--- src/rtl/plab4_net_router_output_sched.sv ---
// Output-port scheduler for one router output: round-robin packet arbitration over
// three inputs with wormhole locking and fixed dead time on security-domain changes.
module plab4_net_router_output_sched #(
    parameter int p_switch_lat = 2,
    parameter int p_cnt_w      = 4
) (
    input  logic       clk,
    input  logic       reset,
    input  logic [2:0] reqs,
    input  logic [2:0] req_domains,
    input  logic [2:0] req_tails,
    input  logic       out_rdy,
    output logic [2:0] grants,
    output logic       out_val,
    output logic [1:0] xbar_sel,
    output logic       out_domain,
    output logic       busy
);

    typedef enum logic [1:0] {
        ST_IDLE   = 2'd0,
        ST_LOCKED = 2'd1,
        ST_SWITCH = 2'd2
    } state_e;

    localparam logic [p_cnt_w-1:0] SW_INIT = p_cnt_w'(p_switch_lat - 1);

    state_e             state_q, state_d;
    logic [1:0]         prio_q, prio_d;
    logic [1:0]         lock_q, lock_d;
    logic [1:0]         pend_q, pend_d;
    logic [p_cnt_w-1:0] cnt_q, cnt_d;
    logic               dom_q, dom_d;
    logic [1:0]         last_sel_q, last_sel_d;

    logic [1:0] scan1_s, scan2_s;
    logic       win_vld_s;
    logic [1:0] win_s;
    logic       try_s;
    logic [1:0] port_s;
    logic       xfer_s;

    // Modulo-3 increment; port index 3 never occurs.
    function automatic logic [1:0] inc3(input logic [1:0] p);
        case (p)
            2'd0:    inc3 = 2'd1;
            2'd1:    inc3 = 2'd2;
            default: inc3 = 2'd0;
        endcase
    endfunction

    // Round-robin winner starting at the priority pointer
    always_comb begin
        scan1_s   = inc3(prio_q);
        scan2_s   = inc3(scan1_s);
        win_vld_s = 1'b0;
        win_s     = 2'd0;
        if (reqs[prio_q]) begin
            win_vld_s = 1'b1;
            win_s     = prio_q;
        end else if (reqs[scan1_s]) begin
            win_vld_s = 1'b1;
            win_s     = scan1_s;
        end else if (reqs[scan2_s]) begin
            win_vld_s = 1'b1;
            win_s     = scan2_s;
        end else begin
            win_vld_s = 1'b0;
            win_s     = 2'd0;
        end
    end

    // Candidate grant: try_s means a grant would issue if out_rdy were high
    always_comb begin
        try_s  = 1'b0;
        port_s = 2'd0;
        case (state_q)
            ST_IDLE: begin
                if (win_vld_s && (req_domains[win_s] == dom_q)) begin
                    try_s  = 1'b1;
                    port_s = win_s;
                end else begin
                    try_s  = 1'b0;
                    port_s = 2'd0;
                end
            end
            ST_LOCKED: begin
                if (reqs[lock_q]) begin
                    try_s  = 1'b1;
                    port_s = lock_q;
                end else begin
                    try_s  = 1'b0;
                    port_s = 2'd0;
                end
            end
            default: begin
                try_s  = 1'b0;
                port_s = 2'd0;
            end
        endcase
    end

    assign xfer_s     = try_s & out_rdy & ~reset;
    assign grants     = xfer_s ? (3'b001 << port_s) : 3'b000;
    assign out_val    = |grants;
    assign xbar_sel   = try_s ? port_s : last_sel_q;
    assign out_domain = dom_q;
    assign busy       = (state_q != ST_IDLE);

    // Next-state logic
    always_comb begin
        state_d    = state_q;
        prio_d     = prio_q;
        lock_d     = lock_q;
        pend_d     = pend_q;
        cnt_d      = cnt_q;
        dom_d      = dom_q;
        last_sel_d = xfer_s ? port_s : last_sel_q;
        case (state_q)
            ST_IDLE: begin
                if (!win_vld_s) begin
                    state_d = ST_IDLE;
                end else if (req_domains[win_s] != dom_q) begin
                    pend_d  = win_s;
                    cnt_d   = SW_INIT;
                    state_d = ST_SWITCH;
                end else if (out_rdy) begin
                    if (req_tails[win_s]) begin
                        prio_d = inc3(win_s);
                    end else begin
                        lock_d  = win_s;
                        state_d = ST_LOCKED;
                    end
                end else begin
                    state_d = ST_IDLE;
                end
            end
            ST_LOCKED: begin
                if (xfer_s && req_tails[lock_q]) begin
                    prio_d  = inc3(lock_q);
                    state_d = ST_IDLE;
                end else begin
                    state_d = ST_LOCKED;
                end
            end
            ST_SWITCH: begin
                if (cnt_q != {p_cnt_w{1'b0}}) begin
                    cnt_d = cnt_q - {{(p_cnt_w-1){1'b0}}, 1'b1};
                end else begin
                    dom_d   = req_domains[pend_q];
                    prio_d  = pend_q;
                    state_d = ST_IDLE;
                end
            end
            default: begin
                state_d = ST_IDLE;
            end
        endcase
    end

    // State registers with synchronous reset
    always_ff @(posedge clk) begin
        if (reset) begin
            state_q    <= ST_IDLE;
            prio_q     <= 2'd0;
            lock_q     <= 2'd0;
            pend_q     <= 2'd0;
            cnt_q      <= {p_cnt_w{1'b0}};
            dom_q      <= 1'b0;
            last_sel_q <= 2'd0;
        end else begin
            state_q    <= state_d;
            prio_q     <= prio_d;
            lock_q     <= lock_d;
            pend_q     <= pend_d;
            cnt_q      <= cnt_d;
            dom_q      <= dom_d;
            last_sel_q <= last_sel_d;
        end
    end

endmodule
--- config.mk ---
export PLATFORM = ihp-sg13g2
export DESIGN_NAME = plab4_net_router_output_sched
export DESIGN_NICKNAME = d
export VERILOG_FILES = /design/src/rtl/plab4_net_router_output_sched.sv
export SDC_FILE = /design/constraint.sdc
export NUM_CORES = 1
export LEC_CHECK = 0
export ABC_AREA = 1
export CORE_MARGIN = 20
export CORE_UTILIZATION = 45
export CTS_BUF_LIST = sg13g2_buf_4 sg13g2_buf_8 sg13g2_buf_16
export CTS_CLUSTER_SIZE = 4
export DETAILED_ROUTE_END_ITERATION = 8
export DONT_BUFFER_PORTS = 1
export GPL_TIMING_DRIVEN = 0
export MAX_ROUTING_LAYER = Metal4
export PLACE_DENSITY_LB_ADDON = 0.12
export SETUP_SLACK_MARGIN = 0.2
export SKIP_CTS_REPAIR_TIMING = 1
export SLEW_MARGIN = 20
export SYNTH_ARGS = -nofsm -noshare
export SYNTH_HDL_FRONTEND = slang
export SYNTH_SLANG_ARGS = --single-unit
--- constraint.sdc ---
create_clock -name clk -period 2.12 [get_ports clk]
set_input_delay 0.424 -clock clk [delete_from_list [all_inputs] [get_ports clk]]
set_output_delay 0.424 -clock clk [all_outputs]
set_load 0.03 [all_outputs]
Word level (Yosys, flattened, before mapping)

Cells that the tools add are included.

Register bits after elaboration: 15
Input bits: 12
Word-level logic and storage cells: 108

$add $sub $neg: 1
Magnitude comparators: 6
Equal/unequal tests: 17
Shifts and indexed selects: 1
Mux-type cells: 52
Bitwise operators: 6
Reduce and logical (&&, ||, !) cells: 18

Operators with widths:

| cell                | count |
|---|---|
| $mux 2              | 17 |
| $pmux 2 s2          | 5 |
| $lt 2x3->1 const B  | 6 |
| $bmux 1 s2          | 8 |
| $ne 2x2->1 const B  | 8 |
| $mux 1              | 14 |
| $mux 4              | 3 |
| $pmux 2 s3          | 2 |
| $eq 2x1->1 const B  | 5 |
| $logic_not 2->1     | 5 |
| $pmux 4 s2          | 1 |
| $reduce_and 7->1    | 1 |
| $ne 5x5->1 const B  | 1 |
| $reduce_and 5->1    | 1 |
| $not 1->1           | 4 |
| $reduce_and 2->1    | 2 |
| $reduce_and 4->1    | 1 |
| $reduce_bool 2->1   | 2 |
| $reduce_bool 4->1   | 1 |
| $sub 4x1->4 const B | 1 |
| $mux 3              | 1 |
| $reduce_and 3->1    | 1 |
| $reduce_bool 3->1   | 1 |
| $reduce_or 3->1     | 1 |
| other kinds (7)     | 9 |

Longest topological paths before layout

Depth after elaboration: 20
Depth in mapped cells: 17
Mapped depth without buffers: 17

Worst setup path after synthesis

OpenSTA, ideal clock, no wires.

Kind: input port to output port
Start point: in reqs[1]
End point: out grants[0]
Arrival time: 1.724 ns
Data required time: 1.696 ns
Setup slack: -0.028 ns
Cell stages on the path: 14
Path through: nand3_1 > nand2_2 > nor3_1 > nand2_1 > nand2b_2 > a21oi_1 > nand2_1 > nand2_1 > nand3_1 > nand2_2 > nand2_2 > inv_1 > nand2_1 > nor2b_1

Cells in the longest elaborated chain, start to end: 14
Elaborated cells on any way between the ends: 28
Those cells by class: 1 x eq/ne; 1 x shift; 23 x mux; 2 x bitwise; 1 x reduce/logical

RTL lines:

| element                      | RTL line | source |
|---|---|---|
| from (decl)                  | 9        | `input logic [2:0] reqs,` |
| $bmux 1 s2                   | 64       | `end else if (reqs[scan2_s]) begin` |
| $mux 1 (not written as such) | 64       |  |
| $mux 2                       | 64       |  |
| $mux 2                       | 61       | `end else if (reqs[scan1_s]) begin` |
| $mux 2                       | 58       | `if (reqs[prio_q]) begin` |
| $bmux 1 s2                   | 79       | `if (win_vld_s && (req_domains[win_s] == dom_q)) begin` |
| $mux 1 (not written as such) | 79       |  |
| $eq 1x1->1                   | 79       |  |
| $logic_and 1x1->1            | 79       |  |
| $mux 1                       | 79       |  |
| $pmux 1 s2                   | 77       | `case (state_q)` |
| $and 1x1->1 (2 in series)    | 103      | `assign xfer_s = try_s & out_rdy & ~reset;` |
| $mux 3 (*)                   | 104      | `assign grants = xfer_s ? (3'b001 << port_s) : 3'b000;` |
| to (decl)                    | 13       | `output logic [2:0] grants,` |

Mark *: on every way between the ends. The rest lies on a longest branch, timed or not. The select of a mux whose other input is x is not followed.

Final worst setup path

Start point: reg prio_q[1]
End point: out grants[0]

Cells in the longest elaborated chain, start to end: 18
Elaborated cells on any way between the ends: 30
Those cells by class: 3 x eq/ne; 1 x shift; 21 x mux; 2 x bitwise; 3 x reduce/logical

RTL lines:

| element                                              | RTL line | source |
|---|---|---|
| from (decl)                                          | 29       | `logic [1:0] prio_q, prio_d;` |
| from (signal assigned)                               | 173      | `prio_q <= prio_d;` |
| $eq 2x1->1 / $logic_not 2->1 (equally long branches) | 45       | `case (p)` |
| $pmux 2 s2                                           | 45       |  |
| $eq 2x1->1 / $logic_not 2->1 (equally long branches) | 45       |  |
| $pmux 2 s2                                           | 45       |  |
| $bmux 1 s2                                           | 64       |  |
| $mux 1 (not written as such)                         | 64       |  |
| $mux 2                                               | 64       |  |
| $mux 2                                               | 61       |  |
| $mux 2                                               | 58       |  |
| $bmux 1 s2                                           | 79       |  |
| $mux 1 (not written as such)                         | 79       |  |
| $eq 1x1->1                                           | 79       |  |
| $logic_and 1x1->1                                    | 79       |  |
| $mux 1                                               | 79       |  |
| $pmux 1 s2                                           | 77       |  |
| $and 1x1->1 (2 in series)                            | 103      |  |
| $mux 3 (*)                                           | 104      |  |

Marks and branches as above.

==> summary.txt <==
Timing
  – Max_slew headroom: 85.7%
  – Worst Clk Skew: around 0.0026 ns
  – Slew Limit Fails: 0
  – Min Hold Slack: around 0.29 ns
  – Highest Clock Rate: 0.482 GHz
  – PnR worst setup slack: between 0.04 and 0.05 ns
  – Max-fanout violation count: 0
  – Final hold viol count: 0
  – Period Utilization, post-route: a little over nine tenths
  – Tightest Pin Transition: between 0.3 and 0.4 ns
  – RSZ-0062 raised after global routing: yes
  – Endpoints failing setup: 0
  – Tmin final: 2.07 ns

Global route
  – Pin count of the biggest net entering global routing: 9
  – GRT Resource Usage Total: about 7.4%
  – Antenna violations before repair: 0
  – Vias in the first global route: between 1000 and 1500
  – Global-route wire length before repair: 6420 µm
  – Grt ovf: 0

Clock network
  – CTS Buf Count: 5
  – Clk Latency, worst-skew pair: 0.18 ns
  – Clk buf depth: 2
  – Clk root buf: buf_4
  – CTS tree: built
  – Number of H-tree levels: 2
  – Clk sinks: 15
  – Clock transition at path regs: 0.04 ns

Floorplan
  – Die W: 107 µm
  – Tapcell Cnt: 0
  – Num rows: 16
  – Core area: ~0.004 mm²
  – Ports: 20
  – Initial Utilization: between 40% and 50%
  – Die height: between 100 and 150 µm
  – DIE AREA: 0.0114 mm²

Routing
  – Metal4 WL: 165 µm
  – Initial drt markers: 72
  – Remaining antenna violation count: 0
  – Routed wl Metal3: 1980 µm
  – Wire length per cell: approximately 21 µm
  – Via count: ~1100
  – Total Wirelength: between 4000 and 5000 µm
  – Initial DRT Pass Iterations: 4
  – Vias per cell: between 5 and 6
  – Drt drc: 0
  – Metal2 WL: 2090 µm

Setup path
  – Max FO, Critical Path: 6
  – Beginning of the critical path: prio_q[1]
  – Critical Path RT: between 1.5 and 2 ns
  – Crit Reg-Reg Startpoint: prio_q[1]
  – Worst Setup End Kind: primary output
  – Internal reg-to-reg setup slack: 0.49 ns
  – Worst setup path class: flip-flop to primary output
  – Startpoint types: flip-flop
  – Crit path DAT: between 1.5 and 2 ns

Placed design
  – GPL Wtd Cong: around 0.64
  – Input/output buffers: 0
  – Post-DP HPWL: between 3000 and 4000 µm
  – Placement Setup Slack: -0.138 ns

Synth
  – Yosys warns: 1
  – Seq/Total Area, Yosys: between 30% and 40%
  – Synth area leaders: dfrbpq_1 (37%), nand2_1 (8.7%), inv_1 (7.9%), a21oi_1 (7.3%), nand3_1 (7.3%)
  – Synth Register Bits: 15
  – Post-Syn Area per Cell: between 10 and 15 µm²
  – Area share of the largest cell type after synthesis: 36.7%
  – Synth cell types: 24
  – Synthesized netlist cell count: between 150 and 200
  – Post-synth top area cell: dfrbpq_1
  – Cell Area, Synth: approximately 0.0020 mm²

Pwr
  – VDD IR max: roughly 8.5 mV
  – Design Power: around 1.7 mW
  – Leak Pwr: between 100 and 150 nW
  – Pwr Density: around 700 mW/mm²

Layout
  – Seq. cell area: between 700 and 800 µm²
  – Fillcell total: about 240
  – Share of layout cells above drive strength 1: between 10% and 20%
  – Layout area overhead: 18.9%
  – Antenna fix cells: 0
  – Footprint of the multi-input gates: roughly 0.0011 mm²
  – Nets: ~220
  – Finished Core Util: a little under 60%

Job
  – Total of max-cap violations: 0

Min path
  – Worst min path class: flip-flop to flip-flop
  – Min-Delay Startpoint: cnt_q[3]

Outcome
  – Status: finished, final reports clean
==> cells in the final DEF (no fill, tap or decap), types with 2 or more instances in the layout <==
cell type,n
a21oi_1,14
nand2b_1,3
nor2b_2,2
buf_4,5
a22oi_1,4
a21oi_2,3
nor2_1,15
inv_4,2
dfrbpq_2,2
inv_2,3
inv_1,27
nor2_2,5
buf_1,20
nand2_2,14
o21ai_1,11
nor3_1,3
nand3_1,16
nand2_1,19
and3_1,2
tiehi,15
dfrbpq_1,13
a221oi_1,3
==> cell families (layout without fill, tap and decap cells) <==
logic type,count (synthesis),count (layout),synth area share (%)
simple gates,84,84,36.4
other cells,1,15,0.363
flops,15,15,36.7
buf+inv,32,57,9.16
compound gates,35,35,17.3
==> power by group <==
part | switching, mW | internal [mW] | total [mW]
Sequential | 0.0571 | 0.511 | 0.568
Clock | 0.0706 | 0.0878 | 0.158
Combinational | 0.588 | 0.340 | 0.928
Total | 0.716 | 0.938 | 1.65
==> Yosys cell counts (all sizes together) <==
| cell type | n |
|---|---|
| nand3 | 16 |
| dfrbpq | 15 |
| nand4 | 1 |
| nor2b | 3 |
| inv | 31 |
| a21oi | 17 |
| and3 | 2 |
| nand2b | 4 |
| nor3 | 4 |
| a221oi | 3 |
| o21ai | 11 |
| nor2 | 20 |
| tiehi | 1 |
| nand2 | 33 |
| buf | 1 |
| a22oi | 4 |
| nor4 | 1 |
==> layout make-up <==
cell class                 instances  area share [%]
tie                               15            4.58
inverter                          31            7.78
clock buffer                       5            3.05
buffer                             1           0.305
multi-input combinational        119            47.2
sequential                        15            31.0
timing repair buffer              19            5.80
clock inverter                     1           0.229
==> final timing paths <==
kind         cells past startpoint         to
max                             16  grants[0]
min                              1   cnt_q[3]
max reg2reg                     15  prio_q[1]
min reg2reg                      1   cnt_q[3]
==> worst max-delay path, stage by stage, from the launching register on <==
cell and delay [ns]:
dfrbpq_2 0.23, nand2_1 0.10, inv_1 0.05, nand3_1 0.12, nand2_2 0.07, nand2_2 0.06
nand2_2 0.05, nor2_2 0.05, nand2_2 0.03, nand2_1 0.06, nand2_2 0.05, nand3_1 0.14
nand2_2 0.08, nand2_2 0.10, inv_4 0.07, nand2_2 0.07, nor2b_2 0.14
==> stage by stage <==
stage	instance area, µm²	std cells	setup TNS [ns]
3_5_place_dp	2130	182	-0.499
6_report	2380	206	0
2_1_floorplan	2120	181	0
4_1_cts	2210	188	-0.760
5_1_grt	2380	206	-0.308
3_3_place_gp	2120	181	-0.229
==> sequential cells by signal (all words and copies together), names as in the netlist <==
register and count:
pend_q 2, cnt_q 4, state_q 2, last_sel_q 2
lock_q 2, out_domain 1, prio_q 2
==> per-layer routing <==
metal	track usage, %	share of wire (%)
Metal4	0	3.9
Metal3	8.72	47
Metal2	13.1	49
Metal5	-	0
No activity file was read; power rests on OpenSTA's default activity.
